`config.mk`:
```
export PLATFORM = asap7
export DESIGN_NAME = ycbcr_422_packer
export DESIGN_NICKNAME = d
export VERILOG_FILES = /design/src/rtl/ycc_pkg.sv /design/src/rtl/ycc_avg2.sv /design/src/rtl/ycbcr_422_packer.sv
export SDC_FILE = /design/constraint.sdc
export NUM_CORES = 1
export LEC_CHECK = 0
export ABC_AREA = 0
export BUFFER_PORTS_ARGS = -buffer_cell BUFx2_ASAP7_75t_R
export CAP_MARGIN = 20
export CORE_ASPECT_RATIO = 1.2
export CORE_UTILIZATION = 37
export CORNER = BC
export CTS_BUF_LIST = BUFx8_ASAP7_75t_R
export CTS_CLUSTER_DIAMETER = 20
export DETAILED_ROUTE_END_ITERATION = 16
export PLACE_DENSITY_LB_ADDON = 0.15
export SYNTH_ARGS = -nofsm -noshare
export SYNTH_HDL_FRONTEND = slang
export SYNTH_HIERARCHICAL = 1
export SYNTH_MINIMUM_KEEP_SIZE = 0
export SYNTH_SLANG_ARGS = --single-unit
```
`constraint.sdc`:
```
# times in ps, capacitances in fF
create_clock -name clk -period 459 [get_ports clk]
set_input_delay 45.9 -clock clk [delete_from_list [all_inputs] [get_ports clk]]
set_output_delay 45.9 -clock clk [all_outputs]
set_load 5 [all_outputs]
```
`src/rtl/ycc_pkg.sv`:
```
// Shared types for the 4:2:2 packer: sample width, packer state and pixel record.
package ycc_pkg;

    localparam int YCC_DATA_W = 16;

    typedef enum logic [1:0] {
        EVEN  = 2'd0,
        ODD   = 2'd1,
        FLUSH = 2'd2
    } state_t;

    typedef struct packed {
        logic [YCC_DATA_W-1:0] y;
        logic [YCC_DATA_W-1:0] cb;
        logic [YCC_DATA_W-1:0] cr;
        logic                  eol;
    } pixel_t;

endpackage

```
`src/rtl/ycc_avg2.sv`:
```
// Combinational unsigned average of two chroma samples.
// Build option: YCC422_ROUND_EN selects round-half-up instead of truncation.
module ycc_avg2
    import ycc_pkg::*;
#(
    parameter int DATA_W = YCC_DATA_W
) (
    input  logic [DATA_W-1:0] i_a,
    input  logic [DATA_W-1:0] i_b,
    output logic [DATA_W-1:0] o_avg
);

    logic [DATA_W:0] w_sum;

    // One extra bit of headroom means the sum can never wrap, even with the rounding term.
`ifdef YCC422_ROUND_EN
    assign w_sum = {1'b0, i_a} + {1'b0, i_b} + {{DATA_W{1'b0}}, 1'b1};
`else
    assign w_sum = {1'b0, i_a} + {1'b0, i_b};
`endif

    assign o_avg = DATA_W'(w_sum >> 1);

endmodule

```
`src/rtl/ycbcr_422_packer.sv`:
```
// Packs full-resolution Y/Cb/Cr pixels into 4:2:2 pairs with a single registered output slot.
// Build option: YCC422_ROUND_EN (rounded chroma average, see ycc_avg2).
module ycbcr_422_packer
    import ycc_pkg::*;
#(
    parameter int DATA_W = YCC_DATA_W
) (
    input  logic              clk,
    input  logic              rst_n,
    input  logic              in_valid,
    output logic              in_ready,
    input  logic [DATA_W-1:0] in_y,
    input  logic [DATA_W-1:0] in_cb,
    input  logic [DATA_W-1:0] in_cr,
    input  logic              in_eol,
    output logic              out_valid,
    input  logic              out_ready,
    output logic [DATA_W-1:0] out_y0,
    output logic [DATA_W-1:0] out_y1,
    output logic [DATA_W-1:0] out_cb,
    output logic [DATA_W-1:0] out_cr,
    output logic              out_eol,
    output logic              out_single
);

    state_t            r_state;
    state_t            w_next_state;
    logic [DATA_W-1:0] r_hold_y;
    logic [DATA_W-1:0] r_hold_cb;
    logic [DATA_W-1:0] r_hold_cr;
    logic              r_out_valid;
    logic [DATA_W-1:0] r_out_y0;
    logic [DATA_W-1:0] r_out_y1;
    logic [DATA_W-1:0] r_out_cb;
    logic [DATA_W-1:0] r_out_cr;
    logic              r_out_eol;
    logic              r_out_single;
    logic              w_slot_free;
    logic              w_accept;
    logic              w_load_pair;
    logic              w_load_flush;
    logic [DATA_W-1:0] w_avg_cb;
    logic [DATA_W-1:0] w_avg_cr;

    ycc_avg2 #(.DATA_W(DATA_W)) u_avg_cb (
        .i_a   (r_hold_cb),
        .i_b   (in_cb),
        .o_avg (w_avg_cb)
    );

    ycc_avg2 #(.DATA_W(DATA_W)) u_avg_cr (
        .i_a   (r_hold_cr),
        .i_b   (in_cr),
        .o_avg (w_avg_cr)
    );

    assign w_slot_free = !r_out_valid || out_ready;
    assign w_accept    = in_valid && in_ready;

    always_comb begin
        w_next_state = r_state;
        in_ready     = 1'b0;
        w_load_pair  = 1'b0;
        w_load_flush = 1'b0;
        case (r_state)
            EVEN: begin
                in_ready = 1'b1;
                if (w_accept) begin
                    w_next_state = in_eol ? FLUSH : ODD;
                end
            end
            ODD: begin
                in_ready = w_slot_free;
                if (w_accept) begin
                    w_load_pair  = 1'b1;
                    w_next_state = EVEN;
                end
            end
            FLUSH: begin
                if (w_slot_free) begin
                    w_load_flush = 1'b1;
                    w_next_state = EVEN;
                end
            end
            default: w_next_state = EVEN;
        endcase
    end

    always_ff @(posedge clk or negedge rst_n) begin
        if (!rst_n) begin
            r_state   <= EVEN;
            r_hold_y  <= '0;
            r_hold_cb <= '0;
            r_hold_cr <= '0;
        end else begin
            r_state <= w_next_state;
            if (r_state == EVEN && w_accept) begin
                r_hold_y  <= in_y;
                r_hold_cb <= in_cb;
                r_hold_cr <= in_cr;
            end
        end
    end

    // A reload wins over the emit-clear, so emit and reload in one cycle keeps the slot full.
    always_ff @(posedge clk or negedge rst_n) begin
        if (!rst_n) begin
            r_out_valid  <= 1'b0;
            r_out_y0     <= '0;
            r_out_y1     <= '0;
            r_out_cb     <= '0;
            r_out_cr     <= '0;
            r_out_eol    <= 1'b0;
            r_out_single <= 1'b0;
        end else if (w_load_pair) begin
            r_out_valid  <= 1'b1;
            r_out_y0     <= r_hold_y;
            r_out_y1     <= in_y;
            r_out_cb     <= w_avg_cb;
            r_out_cr     <= w_avg_cr;
            r_out_eol    <= in_eol;
            r_out_single <= 1'b0;
        end else if (w_load_flush) begin
            r_out_valid  <= 1'b1;
            r_out_y0     <= r_hold_y;
            r_out_y1     <= r_hold_y;
            r_out_cb     <= r_hold_cb;
            r_out_cr     <= r_hold_cr;
            r_out_eol    <= 1'b1;
            r_out_single <= 1'b1;
        end else if (out_ready) begin
            r_out_valid <= 1'b0;
        end
    end

    assign out_valid  = r_out_valid;
    assign out_y0     = r_out_y0;
    assign out_y1     = r_out_y1;
    assign out_cb     = r_out_cb;
    assign out_cr     = r_out_cr;
    assign out_eol    = r_out_eol;
    assign out_single = r_out_single;

endmodule

```
==> results.txt, run 1 <==
- The run finished with clean final reports.
- For this run, design rule violations remaining after detail routing come to 0.
- The area growth from synthesis to layout is 12.2%.
- At the end of the flow, the number of nets in the layout was 1135.
* Post-Route Setup TNS: 0 ps
- The multi-input combinational cells in the finished layout cover a total of 78.9 sq um.
- The worst setup path is captured at a flip-flop.
* Row count: 77
* CORE AREA: 363 sq um
- Synthesis inferred 117 register bits.
- Post-CTS setup buffer count: 0
* Vias in the first global route: 8362
- The HPWL after detailed placement is 2010 um.
* Antenna diode instance count: 0
- The first global-routing pass estimated 4620 um of wire.
- Power spread over the standard cell area amounts to 22800 nW/um^2.
- Number of iterations in the first detailed-routing pass: 4
* Fraction of synthesized cell area taken by the top area cell type: 32.6%
* Register clock-pin slew on the reported worst setup and hold paths: 12 ps
- Post-route fraction of the period consumed by the critical path: 66.0%
* Hold violation count in the final report: 0
- The synthesized netlist contains 42 unique library cells.
- CTS H-tree lvls: 4
- Total routing usage reported by global routing: 8.12%
- During I/O placement, the number of pins put on the boundary was 121.
- Clock Tree Buf Depth: 2
- Buffers placed on the I/O ports in this run total 120.
* Max-cap violations: 0
- Die boundary width: 19.5 um
- The first routing iteration left 199 violations.
- Warning count from the yosys run: 34
- Antenna Nets Post-Route: 0
* Post-synthesis cell type with the largest combined area: DFFASRHQNx1
* Sort of element at the start of the critical path: flip-flop
- Maximum number of pins on one net before global-route repair: 84
- In this run the worst path has a maximum fanout of 59.
- Crit path DAT: 336 ps
- Setup violations remaining at the end of the flow were counted as 0.
* Leading register cell type out of synthesis: DFFASRHQNx1
- Leakage power: 73.2 nW
* Worst-Skew Late Latency: 48 ps
* Total M3 wirelength after detailed routing: 1510 um
- Synth async-reset ratio: 100%
- Vias per inst: 7.19
* Unrepaired setup endpoints after global routing: no
- Share of post-route cells with drive strength above 1: 42.7%
- Critical setup path kind: flip-flop to flip-flop
- Post-route clock skew: 3.83 ps
- Of the synthesized area, sequential elements account for 32.6%.
- Syn avg cell area: 0.153 sq um
* Die Y: 23.0 um
* Netlist area before placement: 136 sq um
- In the final routing, the length of wire on M2 measures 1220 um.
- Measured against its own limit, the worst slew margin works out to 27.1%.
- Worst IR Drop VDD: 4.60 mV
* Area taken by flip-flops and latches: 44.4 sq um
- The clock period could shrink to 303 ps.
* Total of hold buffers inserted after clock tree synthesis: 0
* Wire length per cell after detailed routing: 2.40 um
- Top cell types by occurrence after synthesis: 128 x INVx1, 117 x DFFASRHQNx1, 98 x OA31x2
- Congestion Overflow GR: 0
* Crit path required time: 492 ps
- Summed over all layers, the routed wires come to 2990 um.
* Highest Clock Rate: 3300 MHz
* Count of clock tree sinks: 117
* Root buffer cell: BUFx8
- Yosys instantiated no cell more often than INVx1.
- Max stage delay cell, worst path: BUFx3
- At the end of routability-driven placement, the weighted congestion stood at 0.532.
- The cell count after synthesis came out at 891.
- By area the synthesized netlist is led by DFFASRHQNx1 33%, OA31x2 16%, AO31x2 8.2%, XOR2x2 5.2%, AND4x1 5.0%.
* Total Die Area: 449 sq um
* Class of the worst hold path: primary input to asynchronous set/reset pin
* Crit path cell chain: BUFx3 > NAND2x2 > NAND3x2 > BUFx6f > OA31x2
- Clock buffers created by TritonCTS: 17
* Clock tree from TritonCTS: done
- For the pin with the worst max-slew slack, the measured transition is 233 ps.
* Slowest stage delay, CP: 47 ps
- After filler insertion, the fill cell instance count of the layout stands at 1855.
* Overall via count from detail_route: 8964
- Wire segments on M4 add up to 179 um in the final route.
* Total of cells resized after clock tree synthesis: 0
- Initial Util: 37.6%
* Worst hold-check slack: 0.885 ps
- Pins over their slew limit: 0
-- critical path: cells and delay by family, from the launching register on --
family          cells  cell delay [ps]
flops               1               45
simple gates        2               84
buf+inv             2               92
compound gates      1               40
-- where the power goes --
group | internal [mW] | leakage (nW) | total (mW) | switching, mW
registers | 0.692 | 13.8 | 0.813 | 0.121
logic | 1.09 | 55.5 | 2.29 | 1.20
clock network | 0.232 | 3.88 | 0.393 | 0.161
total | 2.01 | 73.2 | 3.49 | 1.48
-- cells by family after synthesis --
family	count (synthesis)	share of synthesized area, %
compound gates	278	33.8
xor+xnor	53	6.27
fa+ha+maj	34	3.38
buf+inv	204	9.55
flops	117	32.6
other cells	1	0.0321
simple gates	204	14.4
-- metrics by stage --
| step | power (mW) | setup slack, ps | cell area (sq um) | utilization [%] | cells |
|---|---|---|---|---|---|
| 2_1_floorplan | 2.89 | 187 | 141 | - | 1007 |
| 3_3_place_gp | 3.11 | 165 | 148 | 40.9 | 1215 |
| 3_5_place_dp | 3.12 | 162 | 148 | 40.9 | 1215 |
| 4_1_cts | 3.52 | 162 | 153 | 42.2 | 1247 |
| 5_1_grt | 3.62 | 143 | 153 | 42.2 | 1247 |
| 6_report | 3.49 | 156 | 153 | 42.2 | 1247 |
-- final timing paths --
| path | startpoint | to | slack (ps) | depth (start not counted) |
|---|---|---|---|---|
| setup / recovery | r_state[0] | out_y1[10] | 156 | 5 |
| hold / removal | rst_n | r_hold_cr[5] | 0.9 | 1 |
| setup reg to reg | r_state[0] | out_y1[10] | 156 | 5 |
| hold reg to reg | out_y0[4] | out_y0[4] | 39 | 1 |
| max in group asynchronous | rst_n | r_hold_y[0] | 362 | 2 |
| min in group clk | in_y[0] | r_hold_y[0] | 12 | 2 |
-- state kept, by name, indices dropped and copies added, names as in the netlist --
name        flops
out_cb         16
out_cr         16
out_eol         1
out_single      1
out_valid       1
out_y0         16
out_y1         16
r_hold_cb      16
r_hold_cr      16
r_hold_y       16
r_state         2
-- placed cells by master (no fill, tap or decap), drive strengths merged, types with 32 or more instances in the layout --
cell type and count:
BUF 153, AO31 48, NOR2 56, AND2 36, INV 137, DFFASRHQN 117, TIEHI 117, MAJ 32
OA31 98, AND4 67, XOR2 47, AO21 81
-- routing by layer --
layer / GRT usage, % / vias to the layer above / share of wire (%)
M1: - / 3386 / -
M5: 2.33 / 2 / 2.8
M6: 0 / 0 / 0
M7: 0 / - / 0
M4: 2.15 / 79 / 6.0
M2: 18.4 / 5149 / 41
M3: 16.8 / 348 / 50
-- cell type report --
class                   count  share of cell area [%]
tie cells                 117                    3.35
flip-flops and latches    117                    29.0
repair buffers            130                    6.38
clock inverters             9                   0.391
well taps                 154                    2.94
inverters                 128                    3.67
multi-input cells         569                    51.6
clock buffers              23                    2.63
No activity file was read; power rests on OpenSTA's default activity.
==> run 2: changes to the inputs <==
- ABC_AREA: 0 -> 1
- clock period: 459 -> 310 ps (I/O delays scaled with it)
==> run 2 against run 1 <==
  * Power is 44% higher
  * Critical path depth is 6 higher
  * Setup slack worse by 83 ps
  * Non-clock buffer count is 32 higher
  * Register-to-register slack worse by 83 ps
  * Routed wire length is 5.0% lower
  * Utilization is 1.6 points higher
  * Clock skew is 0.13 ps lower
  * Fmax is 28% higher
  * Critical endpoint is now out_cr[11]
  * Largest power group unchanged
==> results.txt, run 2 <==
* Post-synthesis cell type with the largest combined area: DFFASRHQNx1 (unchanged)
- The total negative slack came to 0 ps (unchanged).
- The number of primary I/O pins was 121 (unchanged).
* Post-CTS setup buffer count: 0 (unchanged)
- The largest fanout on the critical path is 3 (was 59).
* Class of the worst hold path: primary input to asynchronous set/reset pin (unchanged)
* Worst setup path startpoint: r_hold_cr[0] (was r_state[0])
- The final global-route overflow total came to 0 (unchanged).
- Pint: 2.50 mW (was 2.01 mW)
* Final WS setup: 72.7 ps (was 156 ps)
- The post-route worst hold slack is 0.658 ps (was 0.885 ps).
* Part of the Yosys area used for sequential elements: 33.3% (was 32.6%)
- Total Die Area: 440 sq um (was 449 sq um)
* Syn avg cell area: 0.129 sq um (was 0.153 sq um)
- The register area came to 44.4 sq um (unchanged).
- Die boundary width: 19.3 um (was 19.5 um)
- The total DRC errors in the routed layout came to 0 (unchanged).
- Leakage power: 76.4 nW (was 73.2 nW)
- The switching portion of total power was 50.4% (was 42.4%).
- Final Instance Count excl. Fillers: 1451 (was 1247)
- The area added between synthesis and finish is 16.5% (was 12.2%).
- The switching power of the nets came to 2.54 mW (was 1.48 mW).
* Wire length per cell after detailed routing: 1.96 um (was 2.40 um)
- The count of unique library cells instantiated by Yosys is 27 (was 42).
* Most frequent cell after synthesis: OAI21x1 (was INVx1)
- Register clock-pin slew on the reported worst setup and hold paths: 12 ps (about the same)
* Sort of element at the start of the critical path: flip-flop (unchanged)
- The detailed-route vias per instance is 6.20 (was 7.19).
* Wire length reported by the detailed router: 2840 um (was 2990 um)
- Commonest cells after routing, fill and taps aside: 209 x OAI21x1, 172 x NOR2x1, 160 x INVx1 (was 128 x INVx1, 119 x BUFx2, 117 x DFFASRHQNx1, 117 x TIEHIx1, 98 x OA31x2)
* Count of clock tree sinks: 117 (unchanged)
* Finished Cell Area: 155 sq um (was 153 sq um)
- Post-route fraction of the period consumed by the critical path: 76.6% (was 66.0%)
- The clock skew came to 3.70 ps (was 3.83 ps).
* Overall via count from detail_route: 9003 (was 8964)
- The number of nets in the layout came to 1342 (was 1135).
- CP most frequent cell: NOR2x1
- Top area cells in the synthesized netlist: DFFASRHQNx1 33%, OAI21x1 18%, NOR2x1 11%, NAND2x1 6.6%, XOR2x2 5.3% (was DFFASRHQNx1 33%, OA31x2 16%, AO31x2 8.2%, XOR2x2 5.2%, AND4x1 5.0%)
- The largest net degree at the start of global routing was 118 (was 84).
* Die Y: 22.8 um (was 23.0 um)
- The detailed-routing iteration count for the pre-antenna-repair pass came to 4 (unchanged).
* Fraction of synthesized cell area taken by the top area cell type: 33.3% (was 32.6%)
- The number of slew-limit violations in the final report was 0 (unchanged).
- The total of buffers placed on input and output ports came to 120 (unchanged).
- Clk pwr share: 10.5% (was 11.3%)
- CTS H-tree lvls: 4 (unchanged)
- The shortest clock period the worst path allows after layout is 237 ps (was 303 ps).
- Most frequent standard cell in the layout excluding fill and tap cells: OAI21x1 (was INVx1)
- Top cell types by occurrence after synthesis: 209 x OAI21x1, 173 x NOR2x1, 157 x INVx1 (was 128 x INVx1, 117 x DFFASRHQNx1, 98 x OA31x2).
- Outcome: complete, no violations (unchanged).
* Share of post-route cells with drive strength above 1: 23.2% (was 42.7%)
- The worst endpoint data arrival time is 269 ps (was 336 ps).
- Slowest stage delay, CP: 44 ps (was 47 ps)
- Antenna diode instance count: 0 (unchanged)
- Final weighted congestion of routability-driven global placement: 0.550 (was 0.532)
* Crit path required time: 342 ps (was 492 ps)
- Initial Util: 37.6% (about the same)
- Worst-Skew Late Latency: 48 ps (about the same)
* Pwr Density: 32500 nW/um^2 (was 22800 nW/um^2)
* Max stage delay cell, worst path: DFFASRHQNx1 (was BUFx3)
* Clock tree from TritonCTS: done (unchanged)
- Element type at the critical path end: flip-flop (unchanged)
- The post-synthesis instance area is 133 sq um (was 136 sq um).
- The worst vdd rail ir drop came to 9.45 mV (was 4.60 mV).
- The critical path class was flip-flop to flip-flop (unchanged).
* Clock Tree Buf Depth: 2 (unchanged)
* Total routing usage reported by global routing: 8.22% (was 8.12%)
* Vias in the first global route: 8747 (was 8362)
* Unrepaired setup endpoints after global routing: no (unchanged)
- First-pass GRT wire length: 4530 um (was 4620 um)
* Cell area after placement: 149 sq um (was 148 sq um)
- The number of placement rows is 76 (was 77).
- Final core area utilization: 43.8% (was 42.2%)
* Gate Count Post-Synth: 1036 (was 891)
* Worst slew pin tran: 265 ps (was 233 ps)
- The number of filler cells placed in the layout is 1934 (was 1855).
- The final HPWL from detailed placement was 2060 um (was 2010 um).
- Hold violation count in the final report: 0 (unchanged)
- The headroom to the max-slew limit came to 17.3% (was 27.1%).
- The count of warnings emitted by yosys is 34 (unchanged).
* Pre-CTS worst setup slack: 74.6 ps (was 162 ps)
- The clock tree root driver cell was BUFx8 (unchanged).
- Number of placed cells counting well taps: 1390 (was 1215)
* Number of register bits inferred by synthesis: 117 (unchanged)
- The area occupied by multi-input gates came to 77.6 sq um (was 78.9 sq um).
* Leading register cell type out of synthesis: DFFASRHQNx1 (unchanged)
- The number of nets with antenna violations after routing is 0 (unchanged).
* Crit path cell chain: INVx1 > NAND2x1 > INVx1 > FAx1 > NOR2x1 > AOI21x1 > NOR2x1 > OAI21x1 > XOR2x2 > NOR2x1 > OAI21x1 (was BUFx3 > NAND2x2 > NAND3x2 > BUFx6f > OA31x2)
- CORE AREA: 355 sq um (was 363 sq um)
* Sequential share of power: 22.3% (was 23.3%)
- Proportion of power drawn by combinational gates: 67.2% (was 65.5%)
- Overall power of the completed layout: 5.04 mW (was 3.49 mW)
- The number of violations reported at the end of detailed-routing iteration 0 is 107 (was 199).
- Max-cap violations: 0 (unchanged)
- The fraction of registers with async set or reset after synthesis is 100% (unchanged).
- The maximum clock frequency was 4210 MHz (was 3300 MHz).
* Clock buffers created by TritonCTS: 17 (unchanged)
* Setup violators final: 0 (unchanged)
* Origin of the critical flop-to-flop path: r_hold_cr[0] (was r_state[0])
==> run 2: cells by family (layout without fill, tap and decap cells) <==
logic type	Yosys count	in the layout	synth area share (%)
AO/OA/AOI/OAI	323	323	26.8
XOR/XNOR	72	72	8.69
adder cells (fa/ha/maj)	2	2	0.306
buffers and inverters	208	355	8.60
flip-flops	117	117	33.3
other	1	117	0.0328
AND/OR/NAND/NOR	313	313	22.3
==> run 2: final cells by class <==
class	instances	share of cell area (%)
repair buffers	162	8.03
multi-input cells	710	50.0
clock inverters	12	0.507
well taps	152	2.85
clock buffers	19	2.14
inverters	162	4.61
tie cells	117	3.30
flip-flops and latches	117	28.6
==> run 2: critical path: cells and delay by family, from the launching register on <==
family / cells / cell delay (ps)
AND/OR/NAND/NOR: 4 / 54
adder cells (fa/ha/maj): 1 / 30
buffers and inverters: 2 / 23
flip-flops: 1 / 44
XOR/XNOR: 1 / 27
AO/OA/AOI/OAI: 3 / 42
==> run 2: final timing paths <==
check / end / cells after the start / slack [ps]
setup / recovery: out_cr[11] / 11 / 73
hold / removal: r_hold_cb[4] / 2 / 0.7
setup reg to reg: out_cr[11] / 11 / 73
hold reg to reg: out_y0[7] / 1 / 38
max in group asynchronous: out_y1[10] / 2 / 228
min in group clk: r_hold_cb[14] / 2 / 3
==> run 2: power groups by stage <==
stage	Clock [mW]	Combinational, mW	Sequential, mW
6_report	0.529	3.39	1.12
5_1_grt	0.560	3.57	1.14
4_1_cts	0.541	3.42	1.13
3_5_place_dp	0	3.40	1.14
3_3_place_gp	0	3.40	1.14
2_1_floorplan	0	3.00	1.11
==> run 2: timing repair <==
action                                 CTS  global route
resized for setup                        0             0
hold buffers                            30             0
endpoints found under the hold margin   46             0
==> run 2: metal layers <==
| layer | GRT usage [%] | share of wire [%] | wire, um |
|---|---|---|---|
| M2 | 18.8 | 42 | 1190 |
| M3 | 16.8 | 49 | 1410 |
| M4 | 2.18 | 5.9 | 167 |
| M5 | 2.32 | 2.8 | 80 |
| M6 | 0 | 0 | 0 |
| M7 | 0 | 0 | 0 |
==> run 3: changes to the inputs <==
- ABC_AREA: 1 -> 0
- clock period: 310 -> 250 ps (I/O delays scaled with it)
==> run 3 against run 2 <==
  * The run now ends with setup timing unresolved
  * Power grew 34%
  * Utilization rose by 1.7 points
  * Via count up 4.8%
  * Global-route usage grew 0.18 points
  * Setup slack got worse by 97 ps
  * Routed wire length is 7.4% higher
  * Largest cell class unchanged
==> results.txt, run 3 (synthesis gave the netlist of run 1 again) <==
* Remaining DRCs: 0 (unchanged)
- Root buffer cell: BUFx8 (unchanged)
* Sort of element at the start of the critical path: flip-flop (unchanged)
- The critical register-to-register path startpoint is r_hold_cr[0] (unchanged).
- The depth of the CTS H-tree was 4 (unchanged).
- The total M4 wirelength after detailed routing was 180 um (was 167 um).
- Overall via count from detail_route: 9437 (was 9003)
- The cell area after placement was 156 sq um (was 149 sq um).
- Vias per inst: 6.81 (was 6.20)
- Crit Path Max Fanout: 3 (unchanged)
- The via count of the first global-routing pass is 9111 (was 8747).
* Final core area utilization: 45.5% (was 43.8%)
- The final reports fail on setup timing.
- Class of the worst hold path: primary input to flip-flop (was primary input to asynchronous set/reset pin)
* Total M3 wirelength after detailed routing: 1570 um (was 1410 um)
* Post-route clock skew: 3.60 ps (was 3.70 ps)
* DRC violation total after the first TritonRoute iteration: 173 (was 107)
- Final weighted congestion of routability-driven global placement: 0.549 (was 0.550)
- The worst-case reg-to-reg path depth came to 11 (unchanged).
- Pins over their slew limit: 0 (unchanged)
* Worst IR Drop VDD: 11.1 mV (was 9.45 mV)
* Register clock-pin slew on the reported worst setup and hold paths: 13 ps (was 12 ps)
* Antenna Nets Post-Route: 0 (unchanged)
- Finished Cell Area: 165 sq um (was 155 sq um)
* Commonest cells after routing, fill and taps aside: 170 x BUFx2, 125 x INVx1, 117 x DFFASRHQNx1, 117 x TIEHIx1, 98 x OA31x2 (was 209 x OAI21x1, 172 x NOR2x1, 160 x INVx1)
* Antenna diode instance count: 0 (unchanged)
- Worst setup path startpoint: r_hold_cr[0] (unchanged)
* Outcome: finished, violations left (was complete, no violations)
- The total routed wirelength came to 3050 um (was 2840 um).
- The total die area came to 449 sq um (was 440 sq um).
- Share of post-route cells with drive strength above 1: 49.6% (was 23.2%)
* Initial Util: 37.6% (about the same)
* Total routing usage reported by global routing: 8.40% (was 8.22%)
* Number of iterations in the first detailed-routing pass: 4 (unchanged)
- The die span in y was 23.0 um (was 22.8 um).
* Maximum number of pins on one net before global-route repair: 65 (was 118)
- The power per cell area was 40900 nW/um^2 (was 32500 nW/um^2).
- Highest Clock Rate: 3650 MHz (was 4210 MHz)
* Row count: 77 (was 76)
- Fin crit period: 274 ps (was 237 ps)
- The critical path class was flip-flop to flip-flop (unchanged).
- The final routed wire length divided by cell count was 2.20 um (was 1.96 um).
- The final worst-path setup slack is -23.9 ps (was 72.7 ps).
- Max-cap violations: 0 (unchanged)
* Clock tree from TritonCTS: done (unchanged)
* Worst setup path endpoint: out_cr[9] (was out_cr[11])
* Congestion Overflow GR: 0 (unchanged)
- The placeable core region is 363 sq um (was 355 sq um).
* Ports: 121 (unchanged)
- Unrepaired setup endpoints after global routing: yes (was no)
- Worst-Skew Late Latency: 48 ps (about the same)
- The number of nets in the layout is 1273 (was 1342).
- The capturing point of the worst reg2reg path was out_cr[9] (was out_cr[11]).
- Setup violators final: 9 (was 0)
* Element type at the critical path end: flip-flop (unchanged)
- The number of clock buffers inserted by TritonCTS came to 17 (unchanged).
* R2r setup slk: -24 ps (was 73 ps)
- The number of hold violations in the final report is 0 (unchanged).
* Crit path required time: 283 ps (was 342 ps)
- Worst slew pin tran: 105 ps (was 265 ps)
- Most frequent standard cell in the layout excluding fill and tap cells: BUFx2 (was OAI21x1)
- Pre-CTS worst setup slack: -20.3 ps (was 74.6 ps)
- The largest buffer count on any clock path came to 2 (unchanged).
* Overall power of the completed layout: 6.74 mW (was 5.04 mW)
- M2 Routed Length: 1230 um (was 1190 um)
- Post-route fraction of the period consumed by the critical path: 110% (was 76.6%)
- The worst endpoint data arrival time was 307 ps (was 269 ps).
* Die boundary width: 19.5 um (was 19.3 um)
- The area added between synthesis and finish came to 21.1% (was 16.5%).
- The final HPWL from detailed placement came to 2160 um (was 2060 um).
* Number of port buffers: 120 (unchanged)
- The total leakage power came to 83.0 nW (was 76.4 nW).
- Count of clock tree sinks: 117 (unchanged)
* First-pass GRT wire length: 4820 um (was 4530 um)
- Layout filler cell count: 1849 (was 1934)
* Relative slew margins: 67.0% (was 17.3%)
-- run 3: area by class of cell --
cell class	instances	area (sq um)	area share, %
timing repair buffer	268	22.3	13.5
clock buffer	19	3.32	2.01
tap	154	4.49	2.72
sequential	117	44.4	26.9
multi-input combinational	569	79.0	47.8
clock inverter	13	0.802	0.486
tie	117	5.12	3.10
inverter	128	5.69	3.45
-- run 3: worst min path at each step --
stage / from / endpoint / slack (ps) / cells past startpoint
final: in_y[1] / r_hold_y[1] / 4 / 3
after CTS: in_y[11] / r_hold_y[11] / 0.4 / 3
after detailed placement: rst_n / r_hold_cr[6] / 39 / 1
after floorplan: rst_n / out_cb[0] / 8 / 0
after global routing: in_y[1] / r_hold_y[1] / 1 / 3
after global placement: rst_n / r_hold_cr[6] / 39 / 1
-- run 3: report_power, final --
group	leakage [nW]	total, mW	internal (mW)	switching (mW)
registers	13.8	1.49	1.27	0.222
clock network	3.36	0.651	0.360	0.291
logic	65.8	4.60	2.32	2.28
-- run 3: layer usage --
metal,GRT usage (%),vias to the layer above,share of wire (%)
M4,1.96,78,5.9
M2,18.4,5353,40
M5,2.13,0,2.5
M3,18.2,349,51
M6,0,0,0
M1,-,3657,-
M7,0,-,0
-- run 3: per-stage QoR --
stage	std cells	TNS, ps	hold slack (ps)
6_report	1385	-108	4.11
5_1_grt	1385	-210	1.22
4_1_cts	1379	-102	0.381
3_5_place_dp	1290	-84.1	39.1
3_3_place_gp	1290	-78.1	38.9
2_1_floorplan	1007	-71.8	8.10
-- run 3: timing repair --
item,in CTS,in global routing
pin swaps,18,18
resized for setup,2,3
hold buffers,51,0
endpoints found under the setup margin,12,16
cloned,0,0
setup buffers,7,6
hold endpoints to repair,79,0
-- run 3: worst max-delay path, stage by stage (launching register included) --
cell and delay (ps):
DFFASRHQNx1 43, INVx1 10, AND2x2 17, FAx1 19, INVx1 11, MAJx2 22
OA211x2 26, OR3x2 28, AO21x1 17, XOR2x2 24, AND4x1 23, OA31x2 20
